<file path="config.mk">
export PLATFORM = ihp-sg13g2
export DESIGN_NAME = mem_port_arbiter_flat
export DESIGN_NICKNAME = d
export VERILOG_FILES = /design/src/rtl/mem_port_arbiter_if.sv /design/src/rtl/mem_port_arbiter.sv /design/src/flat_wrapper.sv
export SDC_FILE = /design/constraint.sdc
export NUM_CORES = 1
export LEC_CHECK = 0
export BUFFER_PORTS_ARGS = -buffer_cell sg13g2_buf_4
export CORE_MARGIN = 17
export CORE_UTILIZATION = 23
export CTS_CLUSTER_DIAMETER = 200
export DETAILED_ROUTE_END_ITERATION = 6
export PLACE_DENSITY_LB_ADDON = 0.1
export REMOVE_ABC_BUFFERS = 1
export SYNTH_ARGS = -nofsm -noshare
export SYNTH_HDL_FRONTEND = slang
export SYNTH_SLANG_ARGS = --single-unit
</file>
<file path="constraint.sdc">
create_clock -name clk -period 0.98 [get_ports clk]
set_input_delay 0 -clock clk [delete_from_list [all_inputs] [get_ports clk]]
set_output_delay 0 -clock clk [all_outputs]
set_load 0.05 [all_outputs]
</file>
<file path="src/rtl/mem_port_arbiter_if.sv">
// Memory port arbiter bus bundle.
// Groups the per-channel request/response signals and the unified line-memory port.
//   req_valid/req_we/req_addr/req_wdata : per-channel requests (packed, channel i at i*W)
//   req_grant/rsp_valid                 : one-hot per-channel pulses from the arbiter
//   rsp_data                            : shared read-line return bus
//   m_addr/m_re/m_we/m_wdata            : memory command, held until m_rdy
//   m_rdata/m_rdy                       : memory read line and completion
// Modports:
//   master : requesters plus memory model (drives requests and memory responses)
//   slave  : the arbiter itself
interface mem_port_arbiter_if #(
    parameter int unsigned NUM_CH = 2,
    parameter int unsigned ADDR_W = 14,
    parameter int unsigned LINE_W = 64
);
    logic [NUM_CH-1:0]        req_valid;
    logic [NUM_CH-1:0]        req_we;
    logic [NUM_CH*ADDR_W-1:0] req_addr;
    logic [NUM_CH*LINE_W-1:0] req_wdata;
    logic [NUM_CH-1:0]        req_grant;
    logic [NUM_CH-1:0]        rsp_valid;
    logic [LINE_W-1:0]        rsp_data;
    logic [ADDR_W-1:0]        m_addr;
    logic                     m_re;
    logic                     m_we;
    logic [LINE_W-1:0]        m_wdata;
    logic [LINE_W-1:0]        m_rdata;
    logic                     m_rdy;

    modport master (
        output req_valid, req_we, req_addr, req_wdata, m_rdata, m_rdy,
        input  req_grant, rsp_valid, rsp_data, m_addr, m_re, m_we, m_wdata
    );

    modport slave (
        input  req_valid, req_we, req_addr, req_wdata, m_rdata, m_rdy,
        output req_grant, rsp_valid, rsp_data, m_addr, m_re, m_we, m_wdata
    );
endinterface

</file>
<file path="src/rtl/mem_port_arbiter.sv">
// N-channel arbiter between L1 caches and the unified line memory.
// Serialises one line read or write-back per transaction onto the single memory port and
// returns completion (and read data) to the requesting channel.
// Ports:
//   clk : system clock, rising edge
//   rst : synchronous active-high reset
//   bus : mem_port_arbiter_if.slave (requests, grants, responses, memory port)
// Configuration:
//   MEM_ARB_FIXED_PRIO_EN defined   : fixed priority, lowest channel index wins.
//   MEM_ARB_FIXED_PRIO_EN undefined : round-robin starting at rr_ptr (default).
// All outputs are registered. Each transaction occupies IDLE -> BUSY -> RESP, so at least
// three cycles.
module mem_port_arbiter #(
    parameter int unsigned NUM_CH = 2,
    parameter int unsigned ADDR_W = 14,
    parameter int unsigned LINE_W = 64
) (
    input  logic              clk,
    input  logic              rst,
    mem_port_arbiter_if.slave bus
);

    localparam int unsigned ChW = $clog2((NUM_CH > 2) ? NUM_CH : 2);

    typedef enum logic [1:0] {
        StIdle,
        StBusy,
        StResp
    } state_e;

    state_e              state_q, state_d;
    logic [NUM_CH-1:0]   req_grant_q, req_grant_d;
    logic [NUM_CH-1:0]   rsp_valid_q, rsp_valid_d;
    logic [LINE_W-1:0]   rsp_data_q, rsp_data_d;
    logic [ADDR_W-1:0]   m_addr_q, m_addr_d;
    logic                m_re_q, m_re_d;
    logic                m_we_q, m_we_d;
    logic [LINE_W-1:0]   m_wdata_q, m_wdata_d;
    logic [ChW-1:0]      ch_id_q, ch_id_d;

    // Arbitration result for the current cycle.
    logic                win_found;
    logic [ChW-1:0]      win_id;
    logic                win_we;
    logic [ADDR_W-1:0]   win_addr;
    logic [LINE_W-1:0]   win_wdata;

`ifdef MEM_ARB_FIXED_PRIO_EN
    always_comb begin
        win_found = 1'b0;
        win_id    = '0;
        for (int unsigned i = 0; i < NUM_CH; i++) begin
            if (!win_found && bus.req_valid[i]) begin
                win_found = 1'b1;
                win_id    = ChW'(i);
            end
        end
    end
`else
    logic [ChW-1:0] rr_ptr_q, rr_ptr_d;

    // Circular scan from rr_ptr_q: first look at channels at or above the pointer,
    // then wrap around to the lowest requesting channel.
    always_comb begin
        win_found = 1'b0;
        win_id    = '0;
        for (int unsigned i = 0; i < NUM_CH; i++) begin
            if (!win_found && bus.req_valid[i] && (ChW'(i) >= rr_ptr_q)) begin
                win_found = 1'b1;
                win_id    = ChW'(i);
            end
        end
        for (int unsigned i = 0; i < NUM_CH; i++) begin
            if (!win_found && bus.req_valid[i]) begin
                win_found = 1'b1;
                win_id    = ChW'(i);
            end
        end
    end

    always_comb begin
        rr_ptr_d = rr_ptr_q;
        if (state_q == StIdle && win_found) begin
            rr_ptr_d = (win_id == ChW'(NUM_CH - 1)) ? '0 : win_id + 1'b1;
        end
    end

    always_ff @(posedge clk) begin
        if (rst) begin
            rr_ptr_q <= '0;
        end else begin
            rr_ptr_q <= rr_ptr_d;
        end
    end
`endif

    // Winner's request fields.
    always_comb begin
        win_we    = 1'b0;
        win_addr  = '0;
        win_wdata = '0;
        for (int unsigned i = 0; i < NUM_CH; i++) begin
            if (ChW'(i) == win_id) begin
                win_we    = bus.req_we[i];
                win_addr  = bus.req_addr[i*ADDR_W +: ADDR_W];
                win_wdata = bus.req_wdata[i*LINE_W +: LINE_W];
            end
        end
    end

    always_comb begin
        state_d     = state_q;
        req_grant_d = '0;
        rsp_valid_d = '0;
        rsp_data_d  = rsp_data_q;
        m_addr_d    = m_addr_q;
        m_wdata_d   = m_wdata_q;
        m_re_d      = m_re_q;
        m_we_d      = m_we_q;
        ch_id_d     = ch_id_q;

        unique case (state_q)
            StIdle: begin
                m_re_d = 1'b0;
                m_we_d = 1'b0;
                if (win_found) begin
                    m_addr_d  = win_addr;
                    m_wdata_d = win_wdata;
                    m_re_d    = !win_we;
                    m_we_d    = win_we;
                    ch_id_d   = win_id;
                    for (int unsigned i = 0; i < NUM_CH; i++) begin
                        req_grant_d[i] = (ChW'(i) == win_id);
                    end
                    state_d = StBusy;
                end
            end
            StBusy: begin
                // Command stays stable until the memory completes.
                if (bus.m_rdy) begin
                    m_re_d = 1'b0;
                    m_we_d = 1'b0;
                    if (m_re_q) begin
                        rsp_data_d = bus.m_rdata;
                    end
                    for (int unsigned i = 0; i < NUM_CH; i++) begin
                        rsp_valid_d[i] = (ChW'(i) == ch_id_q);
                    end
                    state_d = StResp;
                end
            end
            StResp: begin
                state_d = StIdle;
            end
            default: begin
                state_d = StIdle;
            end
        endcase
    end

    always_ff @(posedge clk) begin
        if (rst) begin
            state_q     <= StIdle;
            req_grant_q <= '0;
            rsp_valid_q <= '0;
            rsp_data_q  <= '0;
            m_addr_q    <= '0;
            m_re_q      <= 1'b0;
            m_we_q      <= 1'b0;
            m_wdata_q   <= '0;
            ch_id_q     <= '0;
        end else begin
            state_q     <= state_d;
            req_grant_q <= req_grant_d;
            rsp_valid_q <= rsp_valid_d;
            rsp_data_q  <= rsp_data_d;
            m_addr_q    <= m_addr_d;
            m_re_q      <= m_re_d;
            m_we_q      <= m_we_d;
            m_wdata_q   <= m_wdata_d;
            ch_id_q     <= ch_id_d;
        end
    end

    assign bus.req_grant = req_grant_q;
    assign bus.rsp_valid = rsp_valid_q;
    assign bus.rsp_data  = rsp_data_q;
    assign bus.m_addr    = m_addr_q;
    assign bus.m_re      = m_re_q;
    assign bus.m_we      = m_we_q;
    assign bus.m_wdata   = m_wdata_q;

endmodule

</file>
<file path="src/flat_wrapper.sv">
// flat-port wrapper written by rule: the top's interface ports become plain ports
module mem_port_arbiter_flat 
#(
    parameter int unsigned NUM_CH = 2,
    parameter int unsigned ADDR_W = 14,
    parameter int unsigned LINE_W = 64
)
  (clk, rst, bus_req_valid, bus_req_we, bus_req_addr, bus_req_wdata, bus_m_rdata, bus_m_rdy, bus_req_grant, bus_rsp_valid, bus_rsp_data, bus_m_addr, bus_m_re, bus_m_we, bus_m_wdata);
  mem_port_arbiter_if #(.NUM_CH(NUM_CH), .ADDR_W(ADDR_W), .LINE_W(LINE_W)) bus_i ();
  input  logic clk;
  input  logic rst;
  input wire logic [$bits(bus_i.req_valid)-1:0] bus_req_valid;
  input wire logic [$bits(bus_i.req_we)-1:0] bus_req_we;
  input wire logic [$bits(bus_i.req_addr)-1:0] bus_req_addr;
  input wire logic [$bits(bus_i.req_wdata)-1:0] bus_req_wdata;
  input wire logic [$bits(bus_i.m_rdata)-1:0] bus_m_rdata;
  input wire logic [$bits(bus_i.m_rdy)-1:0] bus_m_rdy;
  output wire logic [$bits(bus_i.req_grant)-1:0] bus_req_grant;
  output wire logic [$bits(bus_i.rsp_valid)-1:0] bus_rsp_valid;
  output wire logic [$bits(bus_i.rsp_data)-1:0] bus_rsp_data;
  output wire logic [$bits(bus_i.m_addr)-1:0] bus_m_addr;
  output wire logic [$bits(bus_i.m_re)-1:0] bus_m_re;
  output wire logic [$bits(bus_i.m_we)-1:0] bus_m_we;
  output wire logic [$bits(bus_i.m_wdata)-1:0] bus_m_wdata;
  assign bus_i.req_valid = bus_req_valid;
  assign bus_i.req_we = bus_req_we;
  assign bus_i.req_addr = bus_req_addr;
  assign bus_i.req_wdata = bus_req_wdata;
  assign bus_i.m_rdata = bus_m_rdata;
  assign bus_i.m_rdy = bus_m_rdy;
  assign bus_req_grant = bus_i.req_grant;
  assign bus_rsp_valid = bus_i.rsp_valid;
  assign bus_rsp_data = bus_i.rsp_data;
  assign bus_m_addr = bus_i.m_addr;
  assign bus_m_re = bus_i.m_re;
  assign bus_m_we = bus_i.m_we;
  assign bus_m_wdata = bus_i.m_wdata;
  mem_port_arbiter #(.NUM_CH(NUM_CH), .ADDR_W(ADDR_W), .LINE_W(LINE_W)) u_core (.clk(clk), .rst(rst), .bus(bus_i));
endmodule
</file>
# Word level (Yosys, flattened, before mapping)
# Cells that the tools add are included.
[op_classes]
muxes = 19
order_cmp = 1
n_bitwise = 6
addsub = 1
reduce_logical = 17
n_eq_ne = 3
[op_table]
columns = ["cell", "n"]
rows = [
  ["two-way mux 64 bit", 1],
  ["two-way mux 14 bit", 1],
  ["two-way mux 1 bit", 12],
  ["inverter 1 bit", 6],
  ["AND reduction 2 bit", 3],
  ["OR reduction 3 bit", 2],
  ["logical AND 1 bit", 5],
  ["logical NOT 1 bit", 4],
  ["two-way mux 2 bit", 2],
  ["one-hot mux 1 bit (2 select lines)", 2],
  ["one-hot mux 2 bit (2 select lines)", 1],
  ["AND reduction 3 bit", 1],
  ["equality test 2 x 1 -> 1 bit, second input constant", 1],
  ["logical NOT 2 bit", 1],
  ["!= test 2 x 1 -> 1 bit, second input constant", 1],
  ["!= test 2 bit, second input constant", 1],
  ["nonzero test 2 bit", 1],
  ["adder 1 bit, second input constant", 1],
  [">= comparator 1 bit, first input constant", 1],
]
[totals]
ff_bits = 152
in_bits = 227
elab_cells = 57
out_inout_bits = 148

# Longest topological paths before layout
# Gate-level depths: netlist (run 1).
[depth]
ltp_word = 16
ltp_mapped = 7
depth_no_buf = 4

# Worst setup path after synthesis (run 1)
# Ideal clock, no wire load.
[synth_timing]
path_type = "register -> register"
startpoint = "reg u_core.m_re_q, in the netlist u_core.bus.m_re"
endpoint = "reg u_core.rsp_data_q[39], in the netlist u_core.bus.rsp_data[39]"
setup_time_ns = 0.128
required_ns = 0.852
synth_period_minus_slack_ns = 0.942
arrival_ns = 0.814
stages_incl_launch_ff = 6
path_slack_ns = 0.038
n_path_buf = 2
path_cell_list = "dfrbpq_1 -> and3_2 -> buf_16 -> buf_16 -> nand2_2 -> a21oi_2"
[synth_between]
elab_chain_len = 1
[synth_rtl]
columns = ["item", "line", "rtl"]
rows = [
  ["from (decl)", "mem_port_arbiter.sv:36", "logic m_re_q, m_re_d;"],
  ["from (signal assigned)", "mem_port_arbiter.sv:178", "m_re_q <= m_re_d;"],
  ["AND reduction 3 bit (no source line)", "n/a", ""],
  ["to (signal assigned)", "mem_port_arbiter.sv:176", "rsp_data_q <= rsp_data_d;"],
  ["to (decl)", "mem_port_arbiter.sv:34", "logic [LINE_W-1:0] rsp_data_q, rsp_data_d;"],
]
# Every way passes these cells.
# A chain may end at the register's enable or synchronous reset.

# Worst setup path in the final report (run 1)
[layout_timing]
startpoint = "reg u_core.state_q[1]"
endpoint = "reg u_core.rsp_data_q[13], in the netlist u_core.bus.rsp_data[13]"
[layout_between]
elab_chain_len = 2
[layout_rtl]
columns = ["item", "line", "rtl"]
rows = [
  ["from (decl)", "mem_port_arbiter.sv:31", "state_e state_q, state_d;"],
  ["from (signal assigned)", "mem_port_arbiter.sv:163", "state_q <= StIdle;"],
  ["from (signal assigned)", "mem_port_arbiter.sv:173", "state_q <= state_d;"],
  ["equality test 2 x 1 -> 1 bit", "mem_port_arbiter.sv:122", "unique case (state_q)"],
  ["AND reduction 3 bit (no source line)", "n/a", ""],
]
# Every way passes these cells.

==> summary.md, run 1 <==
| Metric | Value |
|---|---|
| Outcome | finished with violations |
| Failing checks | fanout limit, setup timing |
| CTS sink cnt | 152 |
| Core box area | 0.05727 mm^2 |
| Syn-to-layout area delta | 97.36% |
| Fin. Hold Viols | 0 |
| Worst-Skew Late Latency | 0.37 ns |
| Row count | 63 |
| RePlAce Congestion | 0.5810 |
| Most common cell after layout, fill and taps aside | buf_4 |
| Syn avg cell area | 19.92 um^2 |
| Worst Hold Class | in -> reg |
| Tapcell Cnt | 0 |
| Worst VDD drop | 44.89 mV |
| Die area | 0.07555 mm^2 |
| Clock period minus worst slack | 0.9911 ns |
| Vias in the first global route | 8,512 |
| Drt initial violations | 214 |
| Worst endpoint required time | 1.22 ns |
| Slew @ Worst Pin | 0.2679 ns |
| # setup viols final | 13 |
| Remaining Overflow, GRT | 0 |
| Fin crit share | 101.1% |
| Clk slew on worst S/H paths | 0.03 ns |
| Setup crit start kind | flop |
| Wirelength per Cell | 28.48 um |
| WL Metal3 | 22,630 um |
| Relative slew slack | 89.32% |
| Register bit total from synthesis | 152 |
| Hpwl dp | 33,810 um |
| TNS Setup | -0.06666 ns |
| Most frequent cells in the layout | 388 x buf_4, 226 x dlygate4sd3_1, 152 x tiehi |
| Detailed-route via count | 7,444 |
| Die width | 274.9 um |
| Pins over their fanout limit | 1 |
| # DRC | 0 |
| Max Cap Viol | 0 |
| P per Cell Area | 740.2 mW/mm^2 |
| Fin worst setup slack | -0.01105 ns |
| Stages on worst setup path | 7 |
| Metal4 WL post-DR | 267 um |
| Initial Util | 23.30% |
| Yosys warns | 1 |
| Initial antenna violation count | 0 |
| Top Metal Used | Metal4 |
| Max Root-Sink Buffers | 3 |
| Worst EP arrival | 1.23 ns |
| Worst R2R Path Depth | 7 |
| Final ANT Viol Nets | 0 |
| First-pass GRT wire length | 64,900 um |
| Worst Path Buf+Inv | 3 |
| CP max-delay cell | and3_2 |
| H-tree level count | 5 |
| Sequential share of the synthesized area | 55.82% |
| Post-Synthesis Cells | 670 |
| Critical path class | reg -> reg |
| RSZ-0062 raised after global routing | yes |
| P_leak | 2231 nW |
| Library cells used by synthesis | 27 |
| Maximum clock frequency | 1009 MHz |
| Nets | 1,769 |
| Largest net degree at the start of global routing | 17 |
| Fraction of layout cells with a size suffix above 1 | 43.93% |
| CTS Buf Count | 49 |
| Pre-Repair DR Iteration Count | 4 |
| Critical Path, Cell by Cell | buf_2 > nor2b_2 > and3_2 > buf_8 > buf_16 > nand2_2 > a21oi_2 |
| CP Max Fanout | 8 |
| # IOs | 375 |
| Clock Skews | 0.005815 ns |
| Final wirelength | 44,090 um |
| Total Routing Usage GR | 7.578% |
| Metal2 WL | 21,180 um |
| Final Instance Area | 0.02633 mm^2 |
| Final Slew Violations | 0 |
| Worst hold stages | 4 |
| DIE HEIGHT | 274.9 um |
| Final core utilization | 45.98% |
| CTS root buf | buf_8 |
| Placement Cell Area | 0.02018 mm^2 |
| Top delay family on crit path | simple AND/OR/NAND/NOR gates |
| Crit. End Element | flop |
| Synth Cell Area | 0.01334 mm^2 |
| # diodes | 0 |
| Final Power | 0.01949 W |
| Avg Vias per Cell | 4.809 |
| CTS tree | done |
| Port Buffers | 374 |
| CP max stage delay | 0.23 ns |
cell families after synthesis:
family	share of synthesized area [%]
compound gates	19.45
flops	55.82
other cells	0.05440
buf+inv	9.956
simple gates	14.72
sequential cells by signal, summed over array words and instances (netlist names):
signal / count
u_core.bus.rsp_valid: 2
u_core.state_q: 2
u_core.bus.rsp_data: 64
u_core.ch_id_q: 1
u_core.bus.m_we: 1
u_core.bus.m_re: 1
u_core.bus.req_grant: 2
u_core.bus.m_wdata: 64
u_core.bus.m_addr: 14
u_core.rr_ptr_q: 1
stage by stage:
step	instances	hold WS (ns)	setup slack, ns
global route	1548	0.1471	-0.08430
detailed placement	1258	0.1663	-0.04650
finish	1548	0.1787	-0.01105
floorplan	763	0.04990	-1.403
CTS	1548	0.1335	-0.04498
global placement	1257	0.1616	-0.03859
final timing paths:
kind	start	end	slack [ns]
max	u_core.state_q[1]	u_core.bus.rsp_data[13]	-0.01
min	bus_m_rdata[63]	u_core.bus.rsp_data[63]	0.18
max reg2reg	u_core.state_q[1]	u_core.bus.rsp_data[13]	-0.01
min reg2reg	u_core.ch_id_q	u_core.bus.rsp_valid[0]	0.27
area by class of cell:
cell class / count / area, um^2
Clock buffer: 49 / 1504
Clock inverter: 8 / 43.55
Fill cell: 3299 / 30930
Inverter: 1 / 5.443
Multi-Input combinational cell: 458 / 4661
Sequential cell: 152 / 7450
Tie cell: 152 / 1103
Timing Repair Buffer: 728 / 11570
metal layers:
metal,track usage [%],up-vias
Metal1,-,4057
Metal5,0,-
Metal3,14.09,41
Metal2,16.30,3346
Metal4,0.07977,0
repair_timing:
| action | 4_1_cts | 5_1_grt |
|---|---|---|
| endpoints found under the setup margin | 116 | 140 |
| pin swaps | 50 | 27 |
| resized for setup | 31 | 61 |
| endpoints found under the hold margin | 150 | 0 |
| hold buffers | 226 | 0 |
| setup buffers | 7 | 0 |
report_power, final:
| group | internal, W | switching, W |
|---|---|---|
| logic | 0.00186 | 0.00153 |
| clock network | 0.00486 | 0.00229 |
| registers | 0.00883 | 0.000122 |
worst min-delay path: stages:
cell and delay (ns):
dlygate4sd3_1 0.36, buf_4 0.08, nand2_2 0.03, a21oi_2 0.04
Yosys cell counts:
master      n  area (um^2)
a21o_1      1        12.70
a21oi_1    78        707.6
a21oi_2    69         1002
a22oi_1    78        846.2
and2_1      1        9.072
and3_1      2        25.40
and3_2      2        25.40
buf_1      13        94.35
buf_16     15        680.4
buf_2       6        54.43
buf_4       8        116.1
buf_8      16        377.4
dfrbpq_1  152         7446
inv_1       1        5.443
nand2_1   142         1031
nand2_2    69        751.2
nand2b_1    2        18.14
nand2b_2    1        14.52
nand3_1     1        9.072
nor2_1      4        29.03
nor2_2      1        10.89
nor2b_1     1        9.072
nor2b_2     1        12.70
nor3_1      1        9.072
o21ai_1     3        27.22
or2_1       1        9.072
tiehi       1        7.258
No activity file was read; power rests on OpenSTA's default activity.
==> inputs of run 2 (changes only) <==
Settings changed: CORE_UTILIZATION 23 to 49.
==> summary.md, run 2 <==
| Metric | Value |
|---|---|
| Tool error | [ERROR DPL-0038] Utilization greater than 100%, impossible to legalize |
| # IOs | 375 |
| Post-synth top area share | 55.82% |
| Post-Synthesis Cells | 670 |
| CTS Buf Count | 49 |
| Failing step | 5_1_grt |
| Hpwl dp | 30,730 um |
| Type of pin the worst path ends at | sequential cell input |
| Synth Cell Area | 0.01334 mm^2 |
| Main flop type after synthesis | dfrbpq_1 |
| Initial Util | 49.86% |
| RePlAce Congestion | 0.5740 |
| Outcome | stopped before the end |
| Synth cell count leaders | 152 x dfrbpq_1, 142 x nand2_1, 78 x a21oi_1, 78 x a22oi_1 |
| Synth area leader | dfrbpq_1 |
| Most frequent cell after synthesis | dfrbpq_1 |
| Row count | 43 |
| Port Buffers | 374 |
| CTS sink cnt | 152 |
| Sequential share of the synthesized area | 55.82% |
| Placement Cell Area | 0.01987 mm^2 |
| Max Root-Sink Buffers | 3 |
| DIE HEIGHT | 199.0 um |
| Die width | 199.0 um |
| Library cells used by synthesis | 27 |
| CTS root buf | buf_8 |
| Syn avg cell area | 19.92 um^2 |
| Worst endpoint after global-route timing repair | u_core.bus.m_wdata[32]$_SDFFE_PP0P_/D |
| Register bit total from synthesis | 152 |
| Top post-synthesis cells by area | dfrbpq_1 56%, nand2_1 7.7%, a21oi_2 7.5% |
| Yosys warns | 1 |
| H-tree level count | 5 |
| Placed Instances | 1,252 |
| Largest net degree at the start of global routing | 17 |
## run 2: metrics by stage
stage                     setup WS (ns)  util (%)
after floorplan                  -1.403         -
after global placement         0.003100     74.27
after detailed placement       -0.04888     74.27
after CTS                      -0.02427     95.49
## run 2: what timing repair did
action	4_1_cts
hold buffers	232
setup endpoints to repair	120
setup buffers	11
pin swaps	16
gates cloned	0
endpoints found under the hold margin	149
resized for setup	41
## run 2: kinds of logic after synthesis
group / count (synthesis) / share of synthesized area, %
compound gates: 229 / 19.45
buf+inv: 59 / 9.956
flops: 152 / 55.82
other cells: 1 / 0.05440
simple gates: 229 / 14.72
==> inputs of run 3 (changes only) <==
Settings changed: CORE_UTILIZATION 49 to 40, CTS_CLUSTER_DIAMETER 200 to default, PLACE_DENSITY_LB_ADDON 0.1 to 0.15.
==> summary.md, run 3 (synthesis gave the netlist of run 1 again) <==
| Metric | Value |
|---|---|
| Slew @ Worst Pin | 0.2628 ns |
| Worst R2R Path Depth | 7 |
| Outcome | finished with violations |
| CP Max Fanout | 7 |
| Worst EP arrival | 1.31 ns |
| Final Power | 0.01995 W |
| Worst Hold Class | in -> reg |
| Final Slew Violations | 0 |
| R2R Path Start | u_core.rr_ptr_q |
| Syn-to-layout area delta | 99.18% |
| Fraction of layout cells with a size suffix above 1 | 45.65% |
| Clk slew on worst S/H paths | 0.03 ns |
| Crit. End Element | flop |
| Clock Skews | 0.01264 ns |
| P_leak | 731.2 nW |
| P per Cell Area | 750.8 mW/mm^2 |
| Worst-Skew Late Latency | 0.37 ns |
| Clock period minus worst slack | 1.074 ns |
| Tapcell Cnt | 0 |
| Worst R2R End | u_core.bus.m_wdata[26] |
| R2R setup slack | -0.09 ns |
| Failing checks | fanout limit, setup timing |
| Fin. Hold Viols | 0 |
| Core box area | 0.03232 mm^2 |
| Top delay family on crit path | simple AND/OR/NAND/NOR gates |
| Most used cell, CP | buf_8 |
| Pins over their fanout limit | 1 |
| Pre-Repair DR Iteration Count | 4 |
| DIE HEIGHT | 216.6 um |
| Die area | 0.04693 mm^2 |
| Die width | 216.6 um |
| # DRC | 0 |
| Register Area | 0.007450 mm^2 |
| Detailed-route via count | 8,724 |
| Vias in the first global route | 8,874 |
| CP max stage delay | 0.19 ns |
| Setup crit start kind | flop |
| Maximum clock frequency | 930.8 MHz |
| Initial Util | 41.28% |
| Stages on worst setup path | 7 |
| Worst endpoint required time | 1.21 ns |
| Worst Path Buf+Inv | 3 |
| Placed Instances | 1,246 |
| Drt initial violations | 692 |
| Initial antenna violation count | 0 |
| Final hold slack | 0.003687 ns |
| Max Cap Viol | 0 |
| Row count | 47 |
| Pre-CTS setup slack | -0.07397 ns |
| Multi-input gate area | 0.004794 mm^2 |
| Relative slew slack | 89.52% |
| Port Buffers | 374 |
| CTS root buf | buf_8 |
| FILL cells | 980 |
| Wirelength per Cell | 34.71 um |
| Total Routing Usage GR | 13.55% |
| Nets | 1,783 |
| # setup viols final | 105 |
| Worst VDD drop | 17.42 mV |
| Hpwl dp | 30,550 um |
| Avg Vias per Cell | 5.585 |
| Remaining Overflow, GRT | 0 |
| Critical Path, Cell by Cell | nand2b_2 > and3_2 > buf_1 > buf_8 > buf_8 > nand2_1 > a21oi_2 |
| Final ANT Viol Nets | 0 |
| CTS tree | done |
| H-tree level count | 5 |
| Most common cell after layout, fill and taps aside | buf_4 |
| CTS Buf Count | 49 |
| CTS sink cnt | 152 |
| CP endpoint | u_core.bus.m_wdata[26] |
| Critical path class | reg -> reg |
| CP startpoint | u_core.rr_ptr_q |
| # IOs | 375 |
| # diodes | 0 |
| Largest net degree at the start of global routing | 17 |
| First-pass GRT wire length | 71,890 um |
| Most frequent cells in the layout | 383 x buf_4, 231 x dlygate4sd3_1, 152 x tiehi |
| Fin crit share | 109.6% |
| RePlAce Congestion | 0.6181 |
| CP max-delay cell | and3_2 |
| Final wirelength | 54,220 um |
| Fin cells | 1,562 |
| Fin worst setup slack | -0.09432 ns |
| Max Root-Sink Buffers | 3 |
| RSZ-0062 raised after global routing | yes |
run 3: worst min-delay path: cells and delay by family:
family                 cells  cell delay [ns]
buffers and inverters      3             0.30
AND/OR/NAND/NOR            1             0.04
run 3: power breakdown:
| group | internal, W | total, W | switching (W) |
|---|---|---|---|
| clock | 0.00486 | 0.00722 | 0.00236 |
| sequential | 0.00883 | 0.00899 | 0.000164 |
| combinational | 0.00195 | 0.00373 | 0.00178 |
run 3: metal layers:
layer,GRT usage [%],vias to the layer above,wire [um]
Metal5,0,-,81
Metal4,0.9772,8,4110
Metal3,21.35,492,23590
Metal2,33.28,4153,26430
Metal1,-,4071,-
run 3: final cells by class:
| cell class | instances | area share (%) |
|---|---|---|
| Clock inverter | 8 | 0.1638 |
| Timing Repair Buffer | 742 | 43.94 |
| Sequential cell | 152 | 28.03 |
| Clock buffer | 49 | 5.659 |
| Tie cell | 152 | 4.151 |
| Multi-Input combinational cell | 458 | 18.04 |
| Inverter | 1 | 0.02048 |
run 3: metrics by stage:
| step | util [%] | TNS (ns) | area, um^2 |
|---|---|---|---|
| after global placement | 61.97 | -1.206 | 20030 |
| final | 82.23 | -2.966 | 26580 |
| after CTS | 79.16 | -0.2272 | 25580 |
| after global routing | 82.23 | -9.237 | 26580 |
| after floorplan | - | -177.38 | 13120 |
| after detailed placement | 61.97 | -2.486 | 20030 |
run 3: worst min-delay path by stage:
stage | start | end | slack (ns) | cells past startpoint
after global placement | bus_m_rdata[21] | u_core.bus.rsp_data[21] | 0.16 | 3
after floorplan | rst | u_core.bus.m_addr[10] | 0.05 | 1
after detailed placement | bus_m_rdata[55] | u_core.bus.rsp_data[55] | 0.16 | 3
after CTS | rst | u_core.bus.m_addr[11] | -0.03 | 3
final | rst | u_core.rr_ptr_q | 0.004 | 4
after global routing | rst | u_core.bus.m_wdata[36] | -0.007 | 3
run 3: repair_timing:
item                       CTS  global route
setup endpoints to repair  130           141
hold endpoints to repair   150             0
pin swaps                   21            67
setup buffers                8            21
hold buffers               231             0
gates cloned                 0             0
gates resized for setup     25           104
